===== src/rtl/core_pkg.sv =====
// Shared core types: LSU operation codes, LSU state encoding
// and the size/alignment helpers used by the load/store path.
package core_pkg;

    typedef enum logic [2:0] {
        LSU_LB,
        LSU_LH,
        LSU_LW,
        LSU_LBU,
        LSU_LHU,
        LSU_SB,
        LSU_SH,
        LSU_SW
    } load_store_func_code;

    typedef enum logic [1:0] {
        IDLE,
        REQ,
        WAIT_RV
    } lsu_state_e;

    typedef enum logic [1:0] {
        SZ_BYTE,
        SZ_HALF,
        SZ_WORD
    } lsu_size_e;

    function automatic lsu_size_e op_size(load_store_func_code op);
        lsu_size_e sz;
        case (op)
            LSU_LB, LSU_LBU, LSU_SB: sz = SZ_BYTE;
            LSU_LH, LSU_LHU, LSU_SH: sz = SZ_HALF;
            default:                 sz = SZ_WORD;
        endcase
        return sz;
    endfunction

    function automatic logic is_store(load_store_func_code op);
        return (op == LSU_SB) || (op == LSU_SH) || (op == LSU_SW);
    endfunction

    function automatic logic is_aligned(load_store_func_code op, logic [1:0] a);
        logic ok;
        case (op_size(op))
            SZ_BYTE: ok = 1'b1;
            SZ_HALF: ok = ~a[0];
            default: ok = (a == 2'b00);
        endcase
        return ok;
    endfunction

endpackage


===== src/rtl/lsu_align.sv =====
// Byte-lane steering: byte enables, store-lane replication
// and load extraction with sign/zero extension.
module lsu_align
    import core_pkg::*;
(
    input  load_store_func_code op,
    input  logic [1:0]          addr,
    input  logic [31:0]         wdata,
    input  logic [31:0]         rdata,
    output logic [3:0]          be,
    output logic [31:0]         wdata_lane,
    output logic [31:0]         rdata_ext
);

    logic [7:0]  rbyte;
    logic [15:0] rhalf;

    always_comb begin
        be         = 4'b1111;
        wdata_lane = wdata;
        unique case (op_size(op))
            SZ_BYTE: begin
                be         = 4'b0001 << addr;
                wdata_lane = {4{wdata[7:0]}};
            end
            SZ_HALF: begin
                be         = addr[1] ? 4'b1100 : 4'b0011;
                wdata_lane = {2{wdata[15:0]}};
            end
            default: begin
                be         = 4'b1111;
                wdata_lane = wdata;
            end
        endcase
    end

    always_comb begin
        rbyte = rdata[7:0];
        unique case (addr)
            2'd0:    rbyte = rdata[7:0];
            2'd1:    rbyte = rdata[15:8];
            2'd2:    rbyte = rdata[23:16];
            default: rbyte = rdata[31:24];
        endcase
        rhalf = addr[1] ? rdata[31:16] : rdata[15:0];
    end

    always_comb begin
        rdata_ext = rdata;
        case (op)
            LSU_LB:  rdata_ext = {{24{rbyte[7]}}, rbyte};
            LSU_LBU: rdata_ext = {24'h0, rbyte};
            LSU_LH:  rdata_ext = {{16{rhalf[15]}}, rhalf};
            LSU_LHU: rdata_ext = {16'h0, rhalf};
            default: rdata_ext = rdata;
        endcase
    end

endmodule


===== src/rtl/load_store_unit.sv =====
// Load/store unit: single outstanding request, req/gnt then
// rvalid handshake, misalignment and timeout error pulses.
module load_store_unit
    import core_pkg::*;
#(
    parameter int unsigned TIMEOUT_CYCLES = 64
) (
    input  logic                clk,
    input  logic                rst_n,
    input  logic                en_lsu_ip,
    input  load_store_func_code lsu_operator_ip,
    input  logic [31:0]         addr_ip,
    input  logic                addr_valid_ip,
    input  logic [31:0]         wdata_ip,
    output logic                data_req_op,
    output logic [31:0]         data_addr_op,
    output logic                data_we_op,
    output logic [3:0]          data_be_op,
    output logic [31:0]         data_wdata_op,
    input  logic                data_gnt_ip,
    input  logic                data_rvalid_ip,
    input  logic [31:0]         data_rdata_ip,
    output logic [31:0]         mem_data_op,
    output logic                mem_data_valid_op,
    output logic                busy_op,
    output logic                err_op
);

    localparam int CW = $clog2(TIMEOUT_CYCLES) + 1;
    localparam logic [CW-1:0] CNT_LAST = CW'(TIMEOUT_CYCLES - 1);

    lsu_state_e          state;
    load_store_func_code op_q;
    logic [1:0]          addr_lo_q;
    logic [CW-1:0]       cnt;

    load_store_func_code op_sel;
    logic [1:0]          addr_sel;
    logic [3:0]          be;
    logic [31:0]         wdata_lane;
    logic [31:0]         rdata_ext;
    logic                timeout;

    // IDLE steers the live request; otherwise the latched load op.
    assign op_sel   = (state == IDLE) ? lsu_operator_ip : op_q;
    assign addr_sel = (state == IDLE) ? addr_ip[1:0] : addr_lo_q;
    assign timeout  = (cnt == CNT_LAST);
    assign busy_op  = (state != IDLE);

    lsu_align u_align (
        .op         (op_sel),
        .addr       (addr_sel),
        .wdata      (wdata_ip),
        .rdata      (data_rdata_ip),
        .be         (be),
        .wdata_lane (wdata_lane),
        .rdata_ext  (rdata_ext)
    );

    always_ff @(posedge clk or negedge rst_n) begin
        if (!rst_n) begin
            state             <= IDLE;
            op_q              <= LSU_LB;
            addr_lo_q         <= 2'b00;
            cnt               <= '0;
            data_req_op       <= 1'b0;
            data_addr_op      <= 32'h0;
            data_we_op        <= 1'b0;
            data_be_op        <= 4'h0;
            data_wdata_op     <= 32'h0;
            mem_data_op       <= 32'h0;
            mem_data_valid_op <= 1'b0;
            err_op            <= 1'b0;
        end else begin
            err_op            <= 1'b0;
            mem_data_valid_op <= 1'b0;
            unique case (state)
                IDLE: begin
                    if (en_lsu_ip && addr_valid_ip) begin
                        if (is_aligned(lsu_operator_ip, addr_ip[1:0])) begin
                            state         <= REQ;
                            op_q          <= lsu_operator_ip;
                            addr_lo_q     <= addr_ip[1:0];
                            cnt           <= '0;
                            data_req_op   <= 1'b1;
                            data_addr_op  <= {addr_ip[31:2], 2'b00};
                            data_we_op    <= is_store(lsu_operator_ip);
                            data_be_op    <= be;
                            data_wdata_op <= wdata_lane;
                        end else begin
                            err_op <= 1'b1;
                        end
                    end
                end
                REQ: begin
                    if (data_gnt_ip) begin
                        data_req_op <= 1'b0;
                        state       <= data_we_op ? IDLE : WAIT_RV;
                        cnt         <= cnt + 1'b1;
                    end else if (timeout) begin
                        data_req_op <= 1'b0;
                        err_op      <= 1'b1;
                        state       <= IDLE;
                    end else begin
                        cnt <= cnt + 1'b1;
                    end
                end
                WAIT_RV: begin
                    if (data_rvalid_ip) begin
                        mem_data_op       <= rdata_ext;
                        mem_data_valid_op <= 1'b1;
                        state             <= IDLE;
                    end else if (timeout) begin
                        err_op <= 1'b1;
                        state  <= IDLE;
                    end else begin
                        cnt <= cnt + 1'b1;
                    end
                end
                default: state <= IDLE;
            endcase
        end
    end

endmodule


===== config.mk =====
export PLATFORM = asap7
export DESIGN_NAME = load_store_unit
export DESIGN_NICKNAME = d
export VERILOG_FILES = /design/src/rtl/core_pkg.sv /design/src/rtl/lsu_align.sv /design/src/rtl/load_store_unit.sv
export SDC_FILE = /design/constraint.sdc
export NUM_CORES = 1
export LEC_CHECK = 0
export BUFFER_PORTS_ARGS = -buffer_cell BUFx4_ASAP7_75t_R
export CAP_MARGIN = 30
export CORE_MARGIN = 1
export CORE_UTILIZATION = 40
export CORNER = BC
export DETAILED_ROUTE_END_ITERATION = 8
export GPL_TIMING_DRIVEN = 0
export PLACE_DENSITY = 0.75
export SYNTH_ARGS = -nofsm -noshare
export SYNTH_HDL_FRONTEND = slang
export SYNTH_SLANG_ARGS = --single-unit

===== constraint.sdc =====
# times in ps, capacitances in fF
create_clock -name clk -period 460 [get_ports clk]
set_clock_uncertainty 20 [all_clocks]
set_input_delay 92 -clock clk [delete_from_list [all_inputs] [get_ports clk]]
set_output_delay 92 -clock clk [all_outputs]
set_load 2 [all_outputs]

==> flow_summary.html, run 1 <==
<table>
<tr><th>Metric</th><th>Value</th></tr>
<tr><th colspan="2">Status</th></tr>
<tr><td>Run status</td><td>finished clean</td></tr>
<tr><th colspan="2">Floorplanning</th></tr>
<tr><td>Starting Density</td><td>40.51%</td></tr>
<tr><td>Area enclosed by the die boundary</td><td>326.1 µm²</td></tr>
<tr><td>Core Region</td><td>254.6 µm²</td></tr>
<tr><td>Row count</td><td>59</td></tr>
<tr><td>Die Ht</td><td>18.06 µm</td></tr>
<tr><td>Horiz. Die Dim</td><td>18.06 µm</td></tr>
<tr><td>Number of placed I/O pins</td><td>210</td></tr>
<tr><th colspan="2">Final layout</th></tr>
<tr><td>Post-route cell area</td><td>137.6 µm²</td></tr>
<tr><td>Number of non-filler instances in the completed layout</td><td>1,201</td></tr>
<tr><td>Signed area change from the synthesized netlist to the final layout</td><td>33.43%</td></tr>
<tr><td>Fraction of layout instances using a drive strength above 1</td><td>47.00%</td></tr>
<tr><td>Post-route core utilization</td><td>54.05%</td></tr>
<tr><td># diodes</td><td>0</td></tr>
<tr><td>Count of nets after finishing</td><td>1,175</td></tr>
<tr><th colspan="2">Timing</th></tr>
<tr><td>Max frequency</td><td>3237 MHz</td></tr>
<tr><td>Final count of negative-setup-slack endpoints</td><td>0</td></tr>
<tr><td>Post-layout worst setup margin</td><td>151.1 ps</td></tr>
<tr><td>RSZ-0062 raised after global routing</td><td>no</td></tr>
<tr><td>Slew at the pin with the worst max-slew slack</td><td>289.7 ps</td></tr>
<tr><td>Final number of max-transition violations</td><td>0</td></tr>
<tr><td>Count of final hold-check violations</td><td>0</td></tr>
<tr><td>Worst hold slack</td><td>19.08 ps</td></tr>
<tr><td>Minimum period implied by the final worst setup slack</td><td>308.9 ps</td></tr>
<tr><td>Headroom to the max-slew limit</td><td>9.467%</td></tr>
<tr><td>Setup tns final</td><td>0 ps</td></tr>
<tr><td>Period utilization</td><td>67.16%</td></tr>
<tr><th colspan="2">Synthesis</th></tr>
<tr><td>Synthesis warning total</td><td>1</td></tr>
<tr><td>Fraction of registers with async set/reset</td><td>100.0%</td></tr>
<tr><td>Syn Area/Cell</td><td>0.1411 µm²</td></tr>
<tr><td>Fraction of the mapped netlist area in simple logic gates</td><td>14.59%</td></tr>
<tr><td>Part of the Yosys area used for sequential elements</td><td>42.64%</td></tr>
<tr><td>Post-synthesis instance area</td><td>103.1 µm²</td></tr>
<tr><td>Synth area leaders</td><td>DFFASRHQNx1_ASAP7_75t_R (43%), OA21x2_ASAP7_75t_R (9.9%), INVx1_ASAP7_75t_R (5.1%)</td></tr>
<tr><td>Compound-gate portion of the synthesized area</td><td>32.27%</td></tr>
<tr><td>Primary FF master, synth</td><td>DFFASRHQNx1_ASAP7_75t_R</td></tr>
<tr><td>Top-area cell type share of the netlist area</td><td>42.64%</td></tr>
<tr><td>Post-synthesis adder-cell area fraction</td><td>0%</td></tr>
<tr><td>Distinct cells, synth</td><td>40</td></tr>
<tr><td>Cells after Synth</td><td>731</td></tr>
<tr><td>Total of flip-flops plus latches after synthesis</td><td>116</td></tr>
<tr><td>Synth top cells by count</td><td>INVx1_ASAP7_75t_R (121), DFFASRHQNx1_ASAP7_75t_R (116), OA21x2_ASAP7_75t_R (100)</td></tr>
<tr><td>Largest area contributor in the netlist</td><td>DFFASRHQNx1_ASAP7_75t_R</td></tr>
<tr><td>Most numerous cell in the Yosys netlist</td><td>INVx1_ASAP7_75t_R</td></tr>
<tr><td>Xor/xnor share of the synthesized area</td><td>0.7775%</td></tr>
<tr><td>Largest family of logic cells by synthesized area</td><td>compound AO/OA/AOI/OAI gates</td></tr>
<tr><th colspan="2">Setup path</th></tr>
<tr><td>Crit start category</td><td>flip-flop</td></tr>
<tr><td>Arrival @ worst endpoint</td><td>197 ps</td></tr>
<tr><td>Critical path capture point type</td><td>primary output</td></tr>
<tr><td>Worst setup slack for register-to-register paths</td><td>197 ps</td></tr>
<tr><td>WS Path Type</td><td>flip-flop to primary output</td></tr>
<tr><td>Worst-path fanout max</td><td>10</td></tr>
<tr><td>Worst endpoint required time</td><td>348 ps</td></tr>
<tr><th colspan="2">CTS</th></tr>
<tr><td>Num CTS Buffers</td><td>17</td></tr>
<tr><td>Number of setup buffers added after CTS</td><td>0</td></tr>
<tr><td>Clock tree from TritonCTS</td><td>built</td></tr>
<tr><td>Cell at the root of the clock tree</td><td>BUFx4_ASAP7_75t_R</td></tr>
<tr><td>Number of H-tree levels</td><td>4</td></tr>
<tr><td>Clock Path Buffers</td><td>2</td></tr>
<tr><td>CTS hold repair buffers</td><td>0</td></tr>
<tr><td>Clock-pin slew of the registers on the worst-case setup and hold paths</td><td>13 ps</td></tr>
<tr><td>Clk sinks</td><td>116</td></tr>
<tr><td>Cells resized by post-CTS repair</td><td>0</td></tr>
<tr><td>Clock Latency Late Sink</td><td>63 ps</td></tr>
<tr><th colspan="2">Placed design</th></tr>
<tr><td>Gpl congestion</td><td>0.5767</td></tr>
<tr><td>Placed Cells incl. Taps</td><td>1,169</td></tr>
<tr><td>DP Area</td><td>132.5 µm²</td></tr>
<tr><td>Worst Setup Slack post-DPL</td><td>167.9 ps</td></tr>
<tr><td>Post-detail-place hpwl</td><td>2.050 mm</td></tr>
<tr><td>Number of input and output port buffers inserted</td><td>204</td></tr>
<tr><th colspan="2">Routing</th></tr>
<tr><td>Routed Wire Length</td><td>2.677 mm</td></tr>
<tr><td>Detailed Routing Iterations Pass 1</td><td>6</td></tr>
<tr><td>Vias after detailed routing</td><td>8,406</td></tr>
<tr><td>DRC errors left</td><td>0</td></tr>
<tr><td>Number of DRC markers in iteration 0</td><td>174</td></tr>
<tr><td>Detailed-route vias per instance</td><td>6.999</td></tr>
<tr><td>Antenna-violating nets left</td><td>0</td></tr>
<tr><td>Wire per inst</td><td>2.229 µm</td></tr>
<tr><th colspan="2">Global routing</th></tr>
<tr><td>Largest net degree at the start of global routing</td><td>117</td></tr>
<tr><td>GRT overflow</td><td>0</td></tr>
<tr><td>First-pass GRT wire length</td><td>3.990 mm</td></tr>
<tr><td>Global routing usage summed across all routing layers</td><td>9.663%</td></tr>
<tr><td>Vias in the first global route</td><td>7,635</td></tr>
<tr><th colspan="2">Power</th></tr>
<tr><td>P per Cell Area</td><td>15,740 nW/µm²</td></tr>
<tr><td>Total leakage power</td><td>74.33 nW</td></tr>
<tr><td>IR drop worst, VDD</td><td>4.996 mV</td></tr>
<tr><td>Post-route total power</td><td>2.166 mW</td></tr>
<tr><th colspan="2">Worst hold path</th></tr>
<tr><td>Worst min path class</td><td>flip-flop to flip-flop</td></tr>
<tr><th colspan="2">Job</th></tr>
<tr><td>Number of max-capacitance violations reported</td><td>0</td></tr>
</table>
critical path: stages, from the launching register on:
cell	delay (ps)
DFFASRHQNx1_ASAP7_75t_R	52
AND2x4_ASAP7_75t_R	28
INVx5_ASAP7_75t_R	11
BUFx6f_ASAP7_75t_R	18
BUFx4_ASAP7_75t_R	21
layout make-up:
cell class | count | area (µm²)
Inverter | 122 | 5.395
Timing Repair Buffer | 204 | 20.82
Fill cell | 1299 | 117.0
Clock inverter | 13 | 1.371
Sequential cell | 116 | 43.97
Tap cell | 118 | 3.441
Tie cell | 118 | 5.161
Clock buffer | 19 | 3.776
Multi-Input combinational cell | 437 | 49.13
Buffer | 54 | 4.549
flip-flops by register name (all words and copies together) (netlist names):
name	flops
data_wdata_op	32
data_req_op	1
data_be_op	4
op_q	3
data_we_op	1
addr_lo_q	2
mem_data_valid_op	1
state	2
err_op	1
mem_data_op	32
data_addr_op	30
cnt	7
power by group:
part	internal (mW)	switching, mW
registers	0.596	0.0743
logic	0.579	0.482
clock network	0.247	0.187
total	1.42	0.744
logic make-up after synthesis:
group                     count (synthesis)
AOI/OAI and AO/OA                       270
buffers and inverters                   176
and+or+nand+nor                         162
DFF                                     116
xor gates and xnor gates                  5
other                                     2
path summary, 6_finish.rpt:
kind | from | endpoint | depth (start not counted)
max in group asynchronous | rst_n | cnt[4] | 1
worst max register to register | state[1] | data_be_op[2] | 6
worst min-delay path | mem_data_op[9] | mem_data_op[9] | 1
worst max-delay path | state[0] | busy_op | 4
worst min register to register | mem_data_op[9] | mem_data_op[9] | 1
min in group asynchronous | rst_n | data_addr_op[17] | 1
layer usage:
layer | track usage (%) | vias to the layer above | wire length [µm]
M1 | - | 3093 | -
M2 | 21.89 | 4477 | 940
M3 | 17.83 | 665 | 1201
M4 | 3.926 | 171 | 350
M5 | 4.271 | 0 | 184
M6 | 0 | 0 | 0
M7 | 0 | - | 0
cells in the final DEF, fill, tap and decap left out, types with 9 or more instances in the layout:
cell                     instances
TIEHIx1_ASAP7_75t_R            116
INVx1_ASAP7_75t_R              121
OA22x2_ASAP7_75t_R              19
AND2x2_ASAP7_75t_R              13
OR3x1_ASAP7_75t_R               14
AOI22x1_ASAP7_75t_R             18
BUFx3_ASAP7_75t_R                9
AND5x1_ASAP7_75t_R              17
BUFx10_ASAP7_75t_R              16
BUFx4_ASAP7_75t_R              205
OA31x2_ASAP7_75t_R              20
AO221x1_ASAP7_75t_R             25
BUFx2_ASAP7_75t_R               38
DFFASRHQNx1_ASAP7_75t_R        116
OA21x2_ASAP7_75t_R             100
OR2x2_ASAP7_75t_R               43
NAND2x1_ASAP7_75t_R             33
AND3x1_ASAP7_75t_R              32
AO21x1_ASAP7_75t_R              55
Note: power is estimated with default switching activity, not from simulation.
==> run 2: changes to the inputs <==
- ABC_AREA: not set -> 1
- PLACE_DENSITY: 0.75 -> 0.77
- clock period: 460 -> 247 ps (I/O delays scaled with it)
==> flow_summary.html, run 2 <==
<table>
<tr><th>Metric</th><th>Value</th></tr>
<tr><th colspan="2">Routing</th></tr>
<tr><td>Number of DRC markers in iteration 0</td><td>117</td></tr>
<tr><td>Vias after detailed routing</td><td>8,905</td></tr>
<tr><td>Routed M2 length</td><td>1.023 mm</td></tr>
<tr><td>DRC errors left</td><td>0</td></tr>
<tr><td>Highest metal layer with signal wires</td><td>M5</td></tr>
<tr><td>Wire per inst</td><td>1.874 µm</td></tr>
<tr><td>Routed wire length on M3</td><td>1.356 mm</td></tr>
<tr><td>Detailed Routing Iterations Pass 1</td><td>3</td></tr>
<tr><td>M4 WL post-DR</td><td>253 µm</td></tr>
<tr><td>Antenna-violating nets left</td><td>0</td></tr>
<tr><td>Routed Wire Length</td><td>2.743 mm</td></tr>
<tr><td>Detailed-route vias per instance</td><td>6.083</td></tr>
<tr><th colspan="2">Synthesis</th></tr>
<tr><td>Syn Area/Cell</td><td>0.1280 µm²</td></tr>
<tr><td>Most numerous cell in the Yosys netlist</td><td>INVx1_ASAP7_75t_R</td></tr>
<tr><td>Part of the Yosys area used for sequential elements</td><td>41.60%</td></tr>
<tr><td>Primary FF master, synth</td><td>DFFASRHQNx1_ASAP7_75t_R</td></tr>
<tr><td>Cells after Synth</td><td>826</td></tr>
<tr><td>Distinct cells, synth</td><td>29</td></tr>
<tr><td>Largest area contributor in the netlist</td><td>DFFASRHQNx1_ASAP7_75t_R</td></tr>
<tr><td>Top-area cell type share of the netlist area</td><td>41.60%</td></tr>
<tr><td>Fraction of registers with async set/reset</td><td>100.0%</td></tr>
<tr><td>Total of flip-flops plus latches after synthesis</td><td>116</td></tr>
<tr><td>Synth top cells by count</td><td>INVx1_ASAP7_75t_R (182), NOR2x1_ASAP7_75t_R (126), DFFASRHQNx1_ASAP7_75t_R (116)</td></tr>
<tr><td>Post-synthesis instance area</td><td>105.7 µm²</td></tr>
<tr><td>Synthesis warning total</td><td>1</td></tr>
<tr><td>Synth area leaders</td><td>DFFASRHQNx1_ASAP7_75t_R (42%), AOI21x1_ASAP7_75t_R (12%), NOR2x1_ASAP7_75t_R (10%)</td></tr>
<tr><th colspan="2">Timing</th></tr>
<tr><td>Final number of max-transition violations</td><td>0</td></tr>
<tr><td>Worst hold slack</td><td>2.167 ps</td></tr>
<tr><td>Slew at the pin with the worst max-slew slack</td><td>254.6 ps</td></tr>
<tr><td>Post-layout worst setup margin</td><td>-3.692 ps</td></tr>
<tr><td>Minimum period implied by the final worst setup slack</td><td>250.7 ps</td></tr>
<tr><td>Setup tns final</td><td>-38.23 ps</td></tr>
<tr><td>Max frequency</td><td>3989 MHz</td></tr>
<tr><td>Headroom to the max-slew limit</td><td>20.42%</td></tr>
<tr><td>Final count of negative-setup-slack endpoints</td><td>24</td></tr>
<tr><td>Period utilization</td><td>101.5%</td></tr>
<tr><td>Count of final hold-check violations</td><td>0</td></tr>
<tr><td>RSZ-0062 raised after global routing</td><td>yes</td></tr>
<tr><th colspan="2">Status</th></tr>
<tr><td>Run status</td><td>complete, but fails checks</td></tr>
<tr><td>Failing checks</td><td>setup timing</td></tr>
<tr><th colspan="2">CTS</th></tr>
<tr><td>Cell at the root of the clock tree</td><td>BUFx4_ASAP7_75t_R</td></tr>
<tr><td>Clock tree from TritonCTS</td><td>built</td></tr>
<tr><td>Num CTS Buffers</td><td>17</td></tr>
<tr><td>Clock Path Buffers</td><td>2</td></tr>
<tr><td>Number of H-tree levels</td><td>4</td></tr>
<tr><td>Clk sinks</td><td>116</td></tr>
<tr><td>Clock-pin slew of the registers on the worst-case setup and hold paths</td><td>11 ps</td></tr>
<tr><td>Clock Latency Late Sink</td><td>61 ps</td></tr>
<tr><th colspan="2">Setup path</th></tr>
<tr><td>Cell Chain, Critical Path</td><td>BUFx3 -&gt; AOI21x1 -&gt; INVx1 -&gt; NAND2x2 -&gt; AND2x2 -&gt; NOR2x2 -&gt; BUFx6f -&gt; OAI21x1 -&gt; NAND2x1 -&gt; OAI21x1</td></tr>
<tr><td>CP max-delay cell</td><td>DFFASRHQNx1_ASAP7_75t_R</td></tr>
<tr><td>Arrival @ worst endpoint</td><td>276 ps</td></tr>
<tr><td>Cell count of the worst reg-to-reg path</td><td>10</td></tr>
<tr><td>Destination of the worst register-to-register timing path</td><td>data_wdata_op[23]</td></tr>
<tr><td>Critical Path Max Stage Delay</td><td>53 ps</td></tr>
<tr><td>Startpoint of the worst-slack reg-to-reg timing path</td><td>state[1]</td></tr>
<tr><td>Worst setup slack for register-to-register paths</td><td>-4 ps</td></tr>
<tr><td>Crit start category</td><td>flip-flop</td></tr>
<tr><td>WS Path Type</td><td>flip-flop to flip-flop</td></tr>
<tr><td>Critical path capture point type</td><td>flip-flop</td></tr>
<tr><td>Cell family contributing the most delay on the critical path</td><td>simple AND/OR/NAND/NOR gates</td></tr>
<tr><td>Number of buffers and inverters on the critical path</td><td>3</td></tr>
<tr><td>Most repeated library cell on the critical path</td><td>OAI21x1_ASAP7_75t_R</td></tr>
<tr><td>Worst endpoint required time</td><td>272 ps</td></tr>
<tr><td>Worst-path fanout max</td><td>10</td></tr>
<tr><th colspan="2">Floorplanning</th></tr>
<tr><td>Starting Density</td><td>40.96%</td></tr>
<tr><td>Area enclosed by the die boundary</td><td>333.3 µm²</td></tr>
<tr><td>Number of placed I/O pins</td><td>210</td></tr>
<tr><td>Horiz. Die Dim</td><td>18.26 µm</td></tr>
<tr><td>Row count</td><td>59</td></tr>
<tr><td>Die Ht</td><td>18.26 µm</td></tr>
<tr><td>Core Region</td><td>258.1 µm²</td></tr>
<tr><th colspan="2">Final layout</th></tr>
<tr><td>Commonest non-fill, non-tap cells in the layout</td><td>BUFx4_ASAP7_75t_R (207), INVx1_ASAP7_75t_R (178), BUFx2_ASAP7_75t_R (154), NOR2x1_ASAP7_75t_R (122)</td></tr>
<tr><td>Count of nets after finishing</td><td>1,440</td></tr>
<tr><td>Post-route cell area</td><td>155.5 µm²</td></tr>
<tr><td>Number of non-filler instances in the completed layout</td><td>1,464</td></tr>
<tr><td>Largest regs</td><td>data_wdata_op x32, mem_data_op x32, data_addr_op x30</td></tr>
<tr><td># diodes</td><td>0</td></tr>
<tr><td>Commonest non-fill, non-tap cell in the layout</td><td>BUFx4_ASAP7_75t_R</td></tr>
<tr><td>Fraction of layout instances using a drive strength above 1</td><td>38.63%</td></tr>
<tr><td>Signed area change from the synthesized netlist to the final layout</td><td>47.09%</td></tr>
<tr><th colspan="2">Global routing</th></tr>
<tr><td>Global routing usage summed across all routing layers</td><td>10.08%</td></tr>
<tr><td>Vias in the first global route</td><td>8,511</td></tr>
<tr><td>GRT overflow</td><td>0</td></tr>
<tr><td>Largest net degree at the start of global routing</td><td>117</td></tr>
<tr><td>First-pass GRT wire length</td><td>4.371 mm</td></tr>
<tr><th colspan="2">Placed design</th></tr>
<tr><td>Number of input and output port buffers inserted</td><td>206</td></tr>
<tr><td>Post-detail-place hpwl</td><td>1.986 mm</td></tr>
<tr><td>DP Area</td><td>135.7 µm²</td></tr>
<tr><td>Gpl congestion</td><td>0.5612</td></tr>
<tr><td>Placed Cells incl. Taps</td><td>1,266</td></tr>
<tr><th colspan="2">Power</th></tr>
<tr><td>P per Cell Area</td><td>30,100 nW/µm²</td></tr>
<tr><td>Total leakage power</td><td>82.52 nW</td></tr>
<tr><td>IR drop worst, VDD</td><td>11.66 mV</td></tr>
<tr><th colspan="2">Job</th></tr>
<tr><td>Number of max-capacitance violations reported</td><td>0</td></tr>
<tr><th colspan="2">Worst hold path</th></tr>
<tr><td>Worst min path class</td><td>input pin to async pin</td></tr>
</table>
==> run 2: changes by cell type after synthesis, moves of 20 or more <==
| cell | delta |
|---|---|
| NOR2x1_ASAP7_75t_R | +125 |
| AOI21x1_ASAP7_75t_R | +101 |
| OA21x2_ASAP7_75t_R | -70 |
| INVx1_ASAP7_75t_R | +61 |
| OAI21x1_ASAP7_75t_R | +43 |
| OR2x2_ASAP7_75t_R | -40 |
| AND3x1_ASAP7_75t_R | -28 |
| AO221x1_ASAP7_75t_R | -25 |
| OA31x2_ASAP7_75t_R | -20 |
==> run 2: metrics by stage <==
step                      total power, mW  utilization (%)  setup WS, ps
final                               4.681            60.25        -3.692
after global routing                4.846            60.25        -11.51
after detailed placement            3.614            52.59        -27.09
after global placement              3.594            52.59        -26.37
after CTS                           4.667            59.59        -5.282
after floorplan                     2.844                -        -6.856
==> run 2: worst max-delay path by stage <==
stage	from	end	slack, ps	cells past startpoint
final	state[1]	data_wdata_op[23]	-4	10
after global routing	state[0]	data_wdata_op[23]	-12	9
after CTS	state[0]	mem_data_op[31]	-5	11
after detailed placement	state[0]	mem_data_op[22]	-27	10
after global placement	state[1]	data_wdata_op[26]	-26	10
after floorplan	state[0]	mem_data_op[22]	-7	10
==> run 2: final cells by class <==
class | instances | area, µm²
buffer | 40 | 4.418
timing repair buffer | 375 | 34.06
sequential | 116 | 43.97
inverter | 188 | 8.471
clock buffer | 25 | 4.957
tie | 118 | 5.161
clock inverter | 5 | 0.4228
multi-input combinational | 479 | 50.58
fill | 1369 | 102.6
tap | 118 | 3.441
==> run 2: metal layers <==
layer  global-route usage (%)  vias up
M1                          -     3449
M2                      22.83     4766
M3                      20.44      564
M4                      3.261      126
M5                      2.749        0
M6                          0        0
M7                          0        -
==> run 2: cell families after synthesis <==
family | count (synthesis) | share of synthesized area, %
AOI/OAI and AO/OA | 257 | 26.28
buffers and inverters | 229 | 11.21
and+or+nand+nor | 220 | 20.52
DFF | 116 | 41.60
xor gates and xnor gates | 2 | 0.3034
other | 2 | 0.08276
==> run 2: timing repair <==
action | in CTS | in global routing
hold endpoints to repair | 82 | 11
resized for setup | 33 | 13
endpoints found under the setup margin | 106 | 104
setup buffers | 22 | 6
pin swaps | 35 | 10
gates cloned | 1 | 0
hold buffers | 129 | 11
==> run 2: power by group <==
part	switching [mW]	total [mW]	internal, mW
clock network	0.309	0.878	0.569
registers	0.161	1.29	1.13
logic	1.32	2.52	1.19
total	1.79	4.68	2.89
